<file path="src/rtl/rope_pkg.sv">
// rope_pkg: shared rope status encoding, channel/scheduler state types and LFSR step
package rope_pkg;

   localparam int ROPES_DEFAULT = 6;

   // Status seen by the monkey movement block; 2'b11 is never driven.
   typedef enum logic [1:0] {
      E_OFF  = 2'b00,
      E_WARN = 2'b01,
      E_LIVE = 2'b10
   } eStatusT;

   typedef enum logic [1:0] {
      CH_OFF,
      CH_WARN,
      CH_ON,
      CH_COOL
   } chStateT;

   typedef enum logic [1:0] {
      S_IDLE,
      S_GAP,
      S_PICK
   } schedStateT;

   function automatic logic [7:0] lfsrStep(input logic [7:0] v);
      return {v[6:0], v[7] ^ v[5] ^ v[4] ^ v[3]};
   endfunction

endpackage

</file>
<file path="src/rtl/rope_electro_channel.sv">
// rope_electro_channel: one rope's OFF -> WARN -> ON -> COOL frame sequencer
module rope_electro_channel
   import rope_pkg::*;
#(
   parameter int WARN_FRAMES = 45,
   parameter int ON_FRAMES   = 90,
   parameter int COOL_FRAMES = 60
) (
   input  logic    clk,
   input  logic    resetN,
   input  logic    tick,
   input  logic    kill,
   input  logic    start,
   output eStatusT status,
   output logic    busy
);

   chStateT    state, stateNext;
   logic [7:0] cnt, cntNext;

   // kill wins; an idle rope arms on start, busy phases count down on ticks
   always_comb begin
      stateNext = state;
      cntNext   = cnt;
      if (kill) begin
         stateNext = CH_OFF;
         cntNext   = '0;
      end else if (state == CH_OFF) begin
         if (start) begin
            stateNext = CH_WARN;
            cntNext   = 8'(WARN_FRAMES);
         end
      end else if (tick) begin
         if (cnt != 8'd1) cntNext = cnt - 8'd1;
         else begin
            case (state)
               CH_WARN: begin
                  stateNext = CH_ON;
                  cntNext   = 8'(ON_FRAMES);
               end
               CH_ON: begin
                  stateNext = CH_COOL;
                  cntNext   = 8'(COOL_FRAMES);
               end
               default: begin
                  stateNext = CH_OFF;
                  cntNext   = '0;
               end
            endcase
         end
      end
   end

   // phase and frame counter registers
   always_ff @(posedge clk or negedge resetN)
      if (!resetN) begin
         state <= CH_OFF;
         cnt   <= '0;
      end else begin
         state <= stateNext;
         cnt   <= cntNext;
      end

   // status trails the phase by one clk; kill clears it together with the phase
   always_ff @(posedge clk or negedge resetN)
      if (!resetN) status <= E_OFF;
      else status <= kill ? E_OFF : state == CH_WARN ? E_WARN : state == CH_ON ? E_LIVE : E_OFF;

   assign busy = state != CH_OFF;

   // the scheduler only starts ropes it has seen idle
   assert property (@(posedge clk) disable iff (!resetN) start |-> state == CH_OFF);

endmodule

</file>
<file path="src/rtl/rope_electro_scheduler.sv">
// rope_electro_scheduler: picks ropes pseudo-randomly and runs their electrify sequence
module rope_electro_scheduler
   import rope_pkg::*;
#(
   parameter int         ROPES       = ROPES_DEFAULT,
   parameter int         MAX_ACTIVE  = 2,
   parameter int         WARN_FRAMES = 45,
   parameter int         ON_FRAMES   = 90,
   parameter int         COOL_FRAMES = 60,
   parameter int         GAP_FRAMES  = 60,
   parameter logic [7:0] LFSR_SEED   = 8'hA5
) (
   input  logic                  clk,
   input  logic                  resetN,
   input  logic                  startOfFrame,
   input  logic                  enable,
   input  logic                  pause,
   output logic [ROPES-1:0][1:0] electroStatus,
   output logic [ROPES-1:0]      busy,
   output logic [3:0]            activeCount
);

   localparam int         IDXW    = $clog2(ROPES);
   localparam logic [7:0] GAP8    = 8'(GAP_FRAMES);
   localparam logic [3:0] MAXACT4 = 4'(MAX_ACTIVE);

   if (ROPES < 2 || ROPES > 15 || MAX_ACTIVE < 1 || MAX_ACTIVE > ROPES ||
       WARN_FRAMES < 1 || WARN_FRAMES > 255 || ON_FRAMES < 1 || ON_FRAMES > 255 ||
       COOL_FRAMES < 1 || COOL_FRAMES > 255 || GAP_FRAMES < 1 || GAP_FRAMES > 255 ||
       LFSR_SEED == 8'h00) begin : gBadParams
      $error("rope_electro_scheduler: illegal parameter set");
   end

   logic            tick;
   logic            kill;
   logic [7:0]      lfsr;
   logic [IDXW-1:0] pickIdx;
   schedStateT      sched, schedNext;
   logic [7:0]      gap, gapNext;
   logic [ROPES-1:0] start;

   assign tick    = startOfFrame & enable & ~pause;
   assign kill    = ~enable;
   assign pickIdx = IDXW'(lfsr % 8'(ROPES));

   // LFSR moves only on effective ticks and is held, not reseeded, while disabled
   always_ff @(posedge clk or negedge resetN)
      if (!resetN) lfsr <= LFSR_SEED;
      else if (tick) lfsr <= lfsrStep(lfsr);

   // busy ropes counted from pre-tick state so a pick can never exceed the cap
   always_comb begin
      activeCount = '0;
      for (int i = 0; i < ROPES; i++) activeCount = activeCount + 4'(busy[i]);
   end

   // scheduler: idle until enabled, wait the gap, then retry picks every tick
   always_comb begin
      schedNext = sched;
      gapNext   = gap;
      start     = '0;
      if (!enable) schedNext = S_IDLE;
      else begin
         case (sched)
            S_IDLE: begin
               schedNext = S_GAP;
               gapNext   = GAP8;
            end
            S_GAP: if (tick) begin
               if (gap == 8'd1) schedNext = S_PICK;
               else gapNext = gap - 8'd1;
            end
            S_PICK: if (tick && !busy[pickIdx] && activeCount < MAXACT4) begin
               start[pickIdx] = 1'b1;
               gapNext        = GAP8;
               schedNext      = S_GAP;
            end
            default: schedNext = S_IDLE;
         endcase
      end
   end

   // scheduler state and gap counter
   always_ff @(posedge clk or negedge resetN)
      if (!resetN) begin
         sched <= S_IDLE;
         gap   <= '0;
      end else begin
         sched <= schedNext;
         gap   <= gapNext;
      end

   for (genvar i = 0; i < ROPES; i++) begin : gCh
      rope_electro_channel #(
         .WARN_FRAMES(WARN_FRAMES),
         .ON_FRAMES  (ON_FRAMES),
         .COOL_FRAMES(COOL_FRAMES)
      ) uCh (
         .clk   (clk),
         .resetN(resetN),
         .tick  (tick),
         .kill  (kill),
         .start (start[i]),
         .status(electroStatus[i]),
         .busy  (busy[i])
      );
   end

endmodule

</file>
<file path="config.mk">
export PLATFORM = asap7
export DESIGN_NAME = rope_electro_scheduler
export DESIGN_NICKNAME = d
export VERILOG_FILES = /design/src/rtl/rope_pkg.sv /design/src/rtl/rope_electro_channel.sv /design/src/rtl/rope_electro_scheduler.sv
export SDC_FILE = /design/constraint.sdc
export NUM_CORES = 1
export LEC_CHECK = 0
export ABC_AREA = 1
export BUFFER_PORTS_ARGS = -buffer_cell BUFx2_ASAP7_75t_R
export CAP_MARGIN = 20
export CORE_ASPECT_RATIO = 1.5
export CORE_MARGIN = 2.5
export CORE_UTILIZATION = 47
export CORNER = TC
export CTS_CLUSTER_SIZE = 30
export DETAILED_ROUTE_END_ITERATION = 6
export GPL_TIMING_DRIVEN = 0
export PLACE_DENSITY = 0.75
export SLEW_MARGIN = 20
export SYNTH_ARGS = -nofsm -noshare
export SYNTH_HDL_FRONTEND = slang
export SYNTH_SLANG_ARGS = --single-unit
export TNS_END_PERCENT = 10
</file>
<file path="constraint.sdc">
# times in ps, capacitances in fF
create_clock -name clk -period 480 [get_ports clk]
set_input_delay 24 -clock clk [delete_from_list [all_inputs] [get_ports clk]]
set_output_delay 24 -clock clk [all_outputs]
set_load 1 [all_outputs]
</file>
==> flow_summary.toml, run 1 <==
[placement]
dp_hpwl_mm = 1.38
portBuffers = 24
dpl-instance-area_um2 = 106
globalplace.congestion = 0.547

[power_and_ir_drop]
p_per_area_nw_per_um2 = 15600
p_leak_nw = 76.6
finalPower_w = 0.00174
vdd_ir_drop_max_mv = 4.91

[floorplanning]
initial_core_util = 0.478
core-area_um2 = 201
die_area_um2 = 375
rows = 64
io_pins = 27
die_width_um = 16.7
die_h_um = 22.5

[synthesis]
ys_seq_area_frac = 0.355
synth.distinct_cells = 34
ys_ff_latch = 90
avgSynthCellArea_um2 = 0.130
yosys_warnings = 1
syn_inst = 740
synth_area_um2 = 96.0

[clocking]
clk_latency_ps = 67
clockBufferDepth = 2
cts_max_level = 3
cts_tree = "done"
clk_pin_slew_worst_paths_ps = 29
clk_root_buffer_cell = "BUFx4"
numCtsBuffers = 9
cts_sinks = 90

[global_route]
grt_usage = 0.0603
grt_pass1_vias = 6462
grt_first_pass_wirelength_mm = 3.04
grt-ovfl-total = 0
grt_max_degree = 36

[sta]
hold_viol = 0
setup_violations = 70
worst_pin_slew_ps = 88.9
maxSlewViolCount = 0
slew_headroom = 0.722
worst_slack_ps = -50.8
grt_setup_unrepaired = "true"
fin_crit_ps = 531
finalSetupTns_ps = -2699
skew_ps = 5.44
min_period_over_period = 1.11
fmax_ghz = 1.88

[worst_setup_path]
cp-end-kind = "register"
critPathLaunchType = "register"
crit_type = "register to register"
critical_path.max_fanout = 7
slowest_delay_ps = 68
rr_endpoint = "gCh[1].uCh.cnt[2]"
reg2reg_from = "gCh[1].uCh.state[1]"
cp_slowest_cell = "DFFASRHQNx1"
path_cells = "AND2x2 -> INVx2 -> FAx1 -> FAx1 -> AND2x2 -> FAx1 -> AND3x2 -> INVx2 -> AOI21x1 -> OAI21x1 -> BUFx3 -> OAI21x1 -> BUFx3 -> AO21x1 -> OAI21x1"
reg2reg_slack_ps = -51
ff2ff_path_depth = 15
arrival_ps = 593
crit_required_ps = 542

[status]
outcome = "complete, but fails checks"
violations = "setup timing"

[routing]
post_drt_wl_per_cell_um = 1.75
routed_wl_mm = 1.80
vias = 6701
via_per_inst = 6.50
ant_nets = 0
drtIter0Drc = 124
dr.pass1.iters = 4
drc = 0

[flow_run]
maxCapViolations = 0

[cells_and_area]
fin_area_um2 = 111
fillers = 1119
n_antenna_cell = 0
area_growth_pct = 16.1
layout-drive-gt1-share = 0.247
fin_nets = 906

[min_path]
min_path_type = "input pin to async pin"
## stage by stage
stage / hold WS [ps] / setup slack (ps) / cells / utilization
3_5_place_dp: 26.7 / -113 / 984 / 0.530
4_1_cts: 14.7 / -66.1 / 1026 / 0.553
6_report: 14.9 / -50.8 / 1031 / 0.556
3_3_place_gp: 59.3 / -107 / 981 / 0.526
2_1_floorplan: -2.67 / -59.7 / 829 / -
5_1_grt: 14.4 / -81.1 / 1031 / 0.556
## power by group
group / total [W] / internal (W) / switching, W
registers: 0.000399 / 0.000304 / 0.0000945
logic: 0.00121 / 0.000577 / 0.000629
clock network: 0.000138 / 0.0000613 / 0.0000765
total: 0.00174 / 0.000942 / 0.000800
## flip-flops by register name, indices dropped and copies added, names as in the netlist
signal,cells
gCh.uCh.cnt,48
gCh.uCh.state,12
gCh.uCh.status,12
gap,8
lfsr,8
sched,2
## synthesized netlist by cell type
cell,n,area share
BUFx3,1,0.00091
AND3x1,36,0.033
NOR2x1,61,0.056
XOR2x2,29,0.048
NAND2x1,55,0.050
OAI21x1,80,0.097
NAND2x2,9,0.014
AND5x1,3,0.0036
INVx2,4,0.0024
AND4x1,9,0.0096
AND2x2,33,0.030
INVx5,2,0.0021
BUFx12f,1,0.0027
OA21x2,12,0.013
INVx1,96,0.044
TIELOx1,1,0.00046
NAND3x2,2,0.0061
OAI22x1,3,0.0046
BUFx6f,3,0.0046
NOR2x2,3,0.0046
TIEHIx1,1,0.00046
BUFx2,22,0.017
INVx4,1,0.00091
MAJx2,1,0.0014
OR2x2,3,0.0027
FAx1,3,0.0064
DFFASRHQNx1,90,0.36
BUFx4f,2,0.0024
AO21x1,109,0.099
AOI21x1,28,0.034
OR3x1,7,0.0064
NAND3x1,15,0.025
XNOR2x2,10,0.017
OA211x2,5,0.0061
## placed cells by master, fill, tap and decap left out, types with 4 or more instances in the layout
cell and count:
AOI21x1 28, INVx4 4, AND4x1 9, NAND3x1 15, BUFx3 28, INVx1 91, NAND2x1 55, AO21x1 109
OR3x1 7, XNOR2x2 10, NAND2x2 10, TIEHIx1 90, INVx2 7, XOR2x2 29, OA211x2 5, DFFASRHQNx1 90
OA21x2 12, AND3x1 35, AND2x2 31, BUFx6f 7, NOR2x1 61, BUFx4 9, OAI21x1 80, BUFx2 46
## layout make-up
type,count,area [um^2],share of cell area
clock inverters,3,0.248,0.00222
tie cells,91,3.98,0.0357
multi-input cells,517,54.7,0.491
clock buffers,13,1.55,0.0139
plain buffers,27,2.76,0.0247
flip-flops and latches,90,34.1,0.306
inverters,103,4.84,0.0434
repair buffers,59,5.54,0.0497
well taps,128,3.73,0.0335
## what timing repair did
action	CTS	global route
setup endpoints to repair	71	71
setup buffers	21	7
pin swaps	36	17
hold buffers	4	0
gates resized for setup	15	5
cloned	1	0
endpoints found under the hold margin	68	0
## worst max-delay path, delay by kind of cell, from the launching register on
family | cells | cell delay [ps]
fa+ha+maj | 3 | 167
simple gates | 3 | 107
compound gates | 5 | 101
buf+inv | 4 | 81
flops | 1 | 68
## routing by layer
layer / GRT usage / wire (um)
M2: 0.121 / 624
M3: 0.143 / 1040
M4: 0.00799 / 102
M5: 0.0159 / 36
M6: 0 / 0
M7: 0 / 0
## cells by family after synthesis
| family | synth area share |
|---|---|
| other | 0.000911 |
| AND/OR/NAND/NOR | 0.240 |
| adder cells (fa/ha/maj) | 0.00775 |
| buffers and inverters | 0.0765 |
| XOR/XNOR | 0.0652 |
| AO/OA/AOI/OAI | 0.254 |
| flip-flops | 0.355 |
## how the worst max path moves through the flow
stage | slack (ps) | start | cells past startpoint | to
finish | -51 | gCh[1].uCh.state[1] | 15 | gCh[1].uCh.cnt[2]
global route | -81 | gCh[0].uCh.state[0] | 15 | gCh[1].uCh.cnt[2]
CTS | -66 | gCh[0].uCh.state[0] | 16 | gCh[1].uCh.cnt[2]
detailed placement | -113 | gCh[1].uCh.state[0] | 13 | gCh[1].uCh.cnt[2]
global placement | -107 | gCh[1].uCh.state[0] | 14 | gap[5]
floorplan | -60 | gCh[1].uCh.state[0] | 14 | gap[0]
No activity file was read; power rests on OpenSTA's default activity.
==> run 2: changes to the inputs <==
- CELL_PAD_IN_SITES_DETAIL_PLACEMENT: not set -> 1
- CELL_PAD_IN_SITES_GLOBAL_PLACEMENT: not set -> 1
- CORE_UTILIZATION: 47 -> 30
- PLACE_DENSITY: 0.75 -> 0.62
==> run 2 against run 1 <==
  * Clock power rose by 10%
  * Sequential power hardly changed
  * Critical path depth is the same
  * Combinational power grew 3%
  * Largest cell class unchanged
  * Sequential cell count unchanged
  * Worst setup slack worse by 7.9 ps
  * Power up 3.3%
  * The flow still finishes with violations (setup timing)
  * Clock skew fell by 1.5 ps
==> flow_summary.toml, run 2 (same netlist as run 1, synthesis figures left out) <==
[status]
outcome = "complete, but fails checks"
violations = "setup timing"

[floorplanning]
die_h_um = 26.9
rows = 80
die_area_um2 = 528
io_pins = 27
die_width_um = 19.6
initial_core_util = 0.306
core-area_um2 = 314

[min_path]
min_path_type = "input pin to async pin"

[worst_setup_path]
path_cells = "AND2x4 -> INVx4 -> FAx1 -> FAx1 -> AND2x2 -> FAx1 -> AND3x1 -> INVx1 -> AOI21x1 -> OAI21x1 -> BUFx6f -> OAI21x1 -> BUFx3 -> AO21x1 -> OAI21x1"
critical_path.max_fanout = 7
critPathLaunchType = "register"
reg2reg_slack_ps = -59
cp-end-kind = "register"
cp_slowest_cell = "DFFASRHQNx1"
crit_required_ps = 530
crit_type = "register to register"
slowest_delay_ps = 68
arrival_ps = 589

[clocking]
clk_latency_ps = 58
cts_max_level = 3
cts_sinks = 90
cts_tree = "done"
clockBufferDepth = 2
clk_root_buffer_cell = "BUFx8"
clk_pin_slew_worst_paths_ps = 18
numCtsBuffers = 9

[sta]
maxSlewViolCount = 0
fmax_ghz = 1.86
grt_setup_unrepaired = "true"
min_period_over_period = 1.12
slew_headroom = 0.710
finalSetupTns_ps = -3007
fin_crit_ps = 539
setup_violations = 67
worst_pin_slew_ps = 92.7
hold_viol = 0
skew_ps = 3.97
worst_slack_ps = -58.7

[global_route]
grt_usage = 0.0488
grt_first_pass_wirelength_mm = 3.35
grt_pass1_vias = 6523
grt-ovfl-total = 0
grt_max_degree = 46

[routing]
ant_nets = 0
dr.pass1.iters = 2
via_per_inst = 6.18
drc = 0
post_drt_wl_per_cell_um = 1.96
routed_wl_mm = 2.07
drtIter0Drc = 160
vias = 6531

[cells_and_area]
final_cell_mix = "109 x AO21x1, 92 x INVx1, 90 x DFFASRHQNx1, 90 x TIEHIx1, 80 x OAI21x1"
layout-drive-gt1-share = 0.241
fillers = 1915
fin_nets = 900
largest_register_ffs = 48
layout_commonest_cell = "AO21x1"
area_growth_pct = 17.1
multi_input_area_um2 = 54.9
fin_cells = 1056
reg_top3 = "gCh.uCh.cnt: 48 flops, gCh.uCh.state: 12 flops, gCh.uCh.status: 12 flops"
seq_area_um2 = 34.1
n_antenna_cell = 0
fin_area_um2 = 112
largest-register = "gCh.uCh.cnt"

[power_and_ir_drop]
p_leak_nw = 76.5
finalPower_w = 0.00180
vdd_ir_drop_max_mv = 3.14
p_per_area_nw_per_um2 = 16000

[placement]
portBuffers = 24
dpl-instance-area_um2 = 107
dp_hpwl_mm = 1.55
dp.cells = 1015
globalplace.congestion = 0.555

[flow_run]
maxCapViolations = 0
-- run 2: layout make-up --
class                      instances  area share
clock buffer                      10      0.0147
inverter                         103      0.0432
clock inverter                     5     0.00337
tie                               91      0.0354
sequential                        90       0.304
buffer                            27      0.0245
tap                              160      0.0415
timing repair buffer              53      0.0455
multi-input combinational        517       0.488
-- run 2: final timing paths --
check                                          from                 to  cells after the start
worst max-delay path            gCh[1].uCh.state[0]  gCh[1].uCh.cnt[6]                     15
worst min-delay path                         resetN  gCh[4].uCh.cnt[6]                      3
worst max register to register  gCh[1].uCh.state[0]  gCh[1].uCh.cnt[6]                     15
worst min register to register    gCh[2].uCh.cnt[4]  gCh[2].uCh.cnt[4]                      1
max in group asynchronous                    resetN            lfsr[5]                      3
min in group clk                             enable  gCh[1].uCh.cnt[0]                      4
-- run 2: power by group --
part	internal [W]	switching [W]	total [W]
Combinational	0.000598	0.000647	0.00125
Sequential	0.000306	0.0000968	0.000402
Clock	0.0000702	0.0000820	0.000152
-- run 2: stage by stage --
step | hold slack [ps] | worst slack [ps] | util
floorplan | -2.67 | -59.7 | -
global placement | 60.6 | -133 | 0.339
detailed placement | 27.7 | -135 | 0.342
CTS | 1.29 | -65.2 | 0.357
global route | 1.01 | -80.3 | 0.358
finish | 3.58 | -58.7 | 0.358
-- run 2: worst max-delay path, delay by kind of cell, from the launching register on --
family / cells / cell delay, ps
fa+ha+maj: 3 / 175
flops: 1 / 68
buf+inv: 4 / 80
simple gates: 3 / 105
compound gates: 5 / 99
-- run 2: layer usage --
layer  routed length (um)  vias up  global-route usage
M3                   1120      119               0.107
M2                    813     3769               0.100
M6                      0        0                   0
M4                     99       16              0.0146
M5                     34        0              0.0130
M1                      -     2627                   -
M7                      0        -                   0
-- run 2: repair_timing --
action | 4_1_cts | 5_1_grt
hold buffers | 2 | 0
endpoints found under the hold margin | 40 | 0
cloned | 1 | 0
setup buffers | 20 | 5
resized for setup | 18 | 5
pin swaps | 35 | 24
endpoints found under the setup margin | 71 | 71
==> run 3: changes to the inputs <==
- SYNTH_HIERARCHICAL: not set -> 1
- SYNTH_MINIMUM_KEEP_SIZE: not set -> 0
==> run 3 against run 2 <==
  * The run still ends with setup timing unresolved
  * Combinational power decreased by 45%
  * Cell count is 11% higher
  * Global-route usage shrank 0.22 points
  * Critical path type unchanged
  * Maximum frequency increased by 0.85%
  * Final area is 7.5% higher
==> flow_summary.toml, run 3 <==
[routing]
vias = 6776
ant_nets = 0
post_drt_wl_per_cell_um = 1.76
routed_wl_mm = 2.06
drtIter0Drc = 86
dr.pass1.iters = 3
drc = 0
via_per_inst = 5.80

[clocking]
numCtsBuffers = 9
clk_root_buffer_cell = "BUFx8"
clk_latency_ps = 58
clk_pin_slew_worst_paths_ps = 20
clockBufferDepth = 2
cts_max_level = 3
cts_tree = "done"
cts_sinks = 90

[synthesis]
async_reset_ff_frac = 1.00
synthTopCellsByArea = "DFFASRHQNx1 33%, NAND2x1 12%, OAI21x1 9.1%"
synth_area_um2 = 104
synth_xor_area_frac = 0.0372
synth-compound-area-share = 0.168
synth-adder-area-share = 0.00715
ys.flop_type = "DFFASRHQNx1"
synth_comb_area_leader = "simple AND/OR/NAND/NOR gates"
synth.distinct_cells = 38
yosys_warnings = 38
ys_seq_area_frac = 0.328
synth_top_area_share = 0.328
yosysMostFrequentCell = "INVx1"
syn_inst = 842
ys_ff_latch = 90
yosys.area.top_type = "DFFASRHQNx1"
yosys-top-cells-count = "144 x INVx1, 140 x NAND2x1, 105 x NOR2x1"
avgSynthCellArea_um2 = 0.124
synthSimpleGateAreaFrac = 0.367

[flow_run]
maxCapViolations = 0

[sta]
hold-worst-slack_ps = 2.39
skew_ps = 3.79
min_period_over_period = 1.11
fmax_ghz = 1.87
setup_violations = 60
hold_viol = 0
fin_crit_ps = 534
slew_headroom = 0.477
worst_pin_slew_ps = 167
maxSlewViolCount = 0
finalSetupTns_ps = -2509
worst_slack_ps = -54.2
grt_setup_unrepaired = "true"

[worst_setup_path]
crit_required_ps = 531
path_cells = "NAND2x2 -> INVx2 -> FAx1 -> INVx1 -> FAx1 -> AND2x2 -> INVx2 -> AND4x2 -> INVx2 -> AOI21x1 -> NAND2x1 -> OR4x2 -> NOR2x1 -> INVx2 -> OAI21x1 -> NOR2x2 -> INVx6 -> OAI21x1 -> NAND2x2 -> NOR2x2"
reg2reg_slack_ps = -54
critical_path.most_common_cell = "INVx2"
cp-end-kind = "register"
arrival_ps = 586
critPathLaunchType = "register"
cp_slowest_cell = "DFFASRHQNx1"
crit_type = "register to register"
reg2reg_from = "gCh[0].uCh/state[0]"
slowest_delay_ps = 75
cpLargestDelayFamily = "simple AND/OR/NAND/NOR gates"
critPathBufInv = 6
rr_endpoint = "gCh[5].uCh/cnt[7]"
critical_path.max_fanout = 5
ff2ff_path_depth = 20

[power_and_ir_drop]
p_per_area_nw_per_um2 = 9420
power.internal_w = 0.000604
netSwitchingFraction = 0.470
p_seq_frac = 0.241
power.share.clock = 0.158
power_frac_comb = 0.601
power_switching_w = 0.000534
finalPower_w = 0.00114
p_leak_nw = 82.1
vdd_ir_drop_max_mv = 3.55

[cells_and_area]
area_growth_pct = 16.2
layout_commonest_cell = "NAND2x1"
largest_register_ffs = 48
final_cell_mix = "140 x NAND2x1, 138 x INVx1, 105 x NOR2x1"
reg_top3 = "gCh.uCh/cnt: 48 flops, gCh.uCh/state: 12 flops, gCh.uCh/status: 12 flops"
fin_nets = 1006
largest-register = "gCh.uCh/cnt"
final_core_util = 0.356
n_antenna_cell = 0
layout-drive-gt1-share = 0.226

[status]
violations = "setup timing"
outcome = "complete, but fails checks"

[placement]
portBuffers = 25
pre_cts_ws_ps = -132
dp_hpwl_mm = 1.61
globalplace.congestion = 0.529

[floorplanning]
initial_core_util = 0.307
rows = 83
core-area_um2 = 339
io_pins = 27
die_h_um = 27.8
die_area_um2 = 562
die_width_um = 20.2

[global_route]
grt_first_pass_wirelength_mm = 3.39
grt_usage = 0.0466
grt_pass1_vias = 6832
grt_max_degree = 42
grt-ovfl-total = 0

[min_path]
hold_start = "enable"
min_path_type = "input pin to register"
whs_path_depth = 3
hold_end = "sched[0]"
run 3: cell types whose count changed in the layout (fill, tap and decap cells not counted), sizes merged, moves of 6 or more:
cell / before / now
AOI21: 28 / 34
AND3: 36 / 27
NAND2: 65 / 164
OR3: 7 / 15
XOR2: 29 / 17
NOR3: 0 / 6
INV: 108 / 170
AND4: 9 / 2
NOR2: 64 / 122
AO21: 109 / 25
BUF: 90 / 83
run 3: power by group through the flow:
stage               clock network (W)  logic (W)  registers (W)
CTS                          0.000186   0.000732       0.000275
global route                 0.000193   0.000733       0.000278
detailed placement                  0   0.000637       0.000281
global placement                    0   0.000632       0.000280
floorplan                           0   0.000546       0.000274
finish                       0.000180   0.000684       0.000274
run 3: layout make-up:
type | instances | area, um^2
inverters | 166 | 8.21
plain buffers | 9 | 1.24
well taps | 166 | 4.84
clock inverters | 4 | 0.379
flip-flops and latches | 90 | 34.1
fillers | 2103 | 218
multi-input cells | 569 | 60.2
clock buffers | 12 | 2.16
repair buffers | 62 | 5.69
tie cells | 91 | 3.98
run 3: worst max-delay path by stage:
| stage | start | cells after the start | to | slack, ps |
|---|---|---|---|---|
| after floorplan | gCh[1].uCh/state[1] | 19 | gCh[4].uCh/cnt[0] | -74 |
| after global placement | gCh[3].uCh/state[1] | 19 | gCh[4].uCh/cnt[5] | -127 |
| after detailed placement | gCh[3].uCh/state[1] | 19 | gCh[4].uCh/cnt[3] | -132 |
| after CTS | gCh[3].uCh/state[1] | 20 | gCh[5].uCh/cnt[7] | -58 |
| after global routing | gCh[0].uCh/state[0] | 20 | gCh[5].uCh/cnt[7] | -81 |
| final | gCh[0].uCh/state[0] | 20 | gCh[5].uCh/cnt[7] | -54 |
run 3: metrics by stage:
step	instances	instance area (um^2)
global placement	1116	114
finish	1169	121
detailed placement	1118	115
floorplan	925	108
CTS	1169	121
global route	1169	121
run 3: worst min-delay path, delay by kind of cell:
kind / cells / cell delay [ps]
buffers and inverters: 2 / 38
AO/OA/AOI/OAI: 1 / 12
run 3: what timing repair did:
item / CTS / global route
gates cloned: 0 / 0
endpoints found under the setup margin: 67 / 66
endpoints found under the hold margin: 25 / 0
pin swaps: 31 / 12
resized for setup: 3 / 1
setup buffers: 32 / 6
hold buffers: 4 / 0
run 3: logic make-up (layout without fill, tap and decap cells):
family	after synthesis	count (layout)
and+or+nand+nor	386	386
buffers and inverters	175	253
AOI/OAI and AO/OA	155	155
DFF	90	90
xor gates and xnor gates	24	24
other	8	91
adders and majority gates	4	4
run 3: layer usage:
layer	track usage	wire (um)	vias to the layer above
M5	0.0159	53	0
M2	0.0904	768	3833
M3	0.107	1160	125
M6	0	0	0
M7	0	0	-
M4	0.0101	75	27
M1	-	-	2791
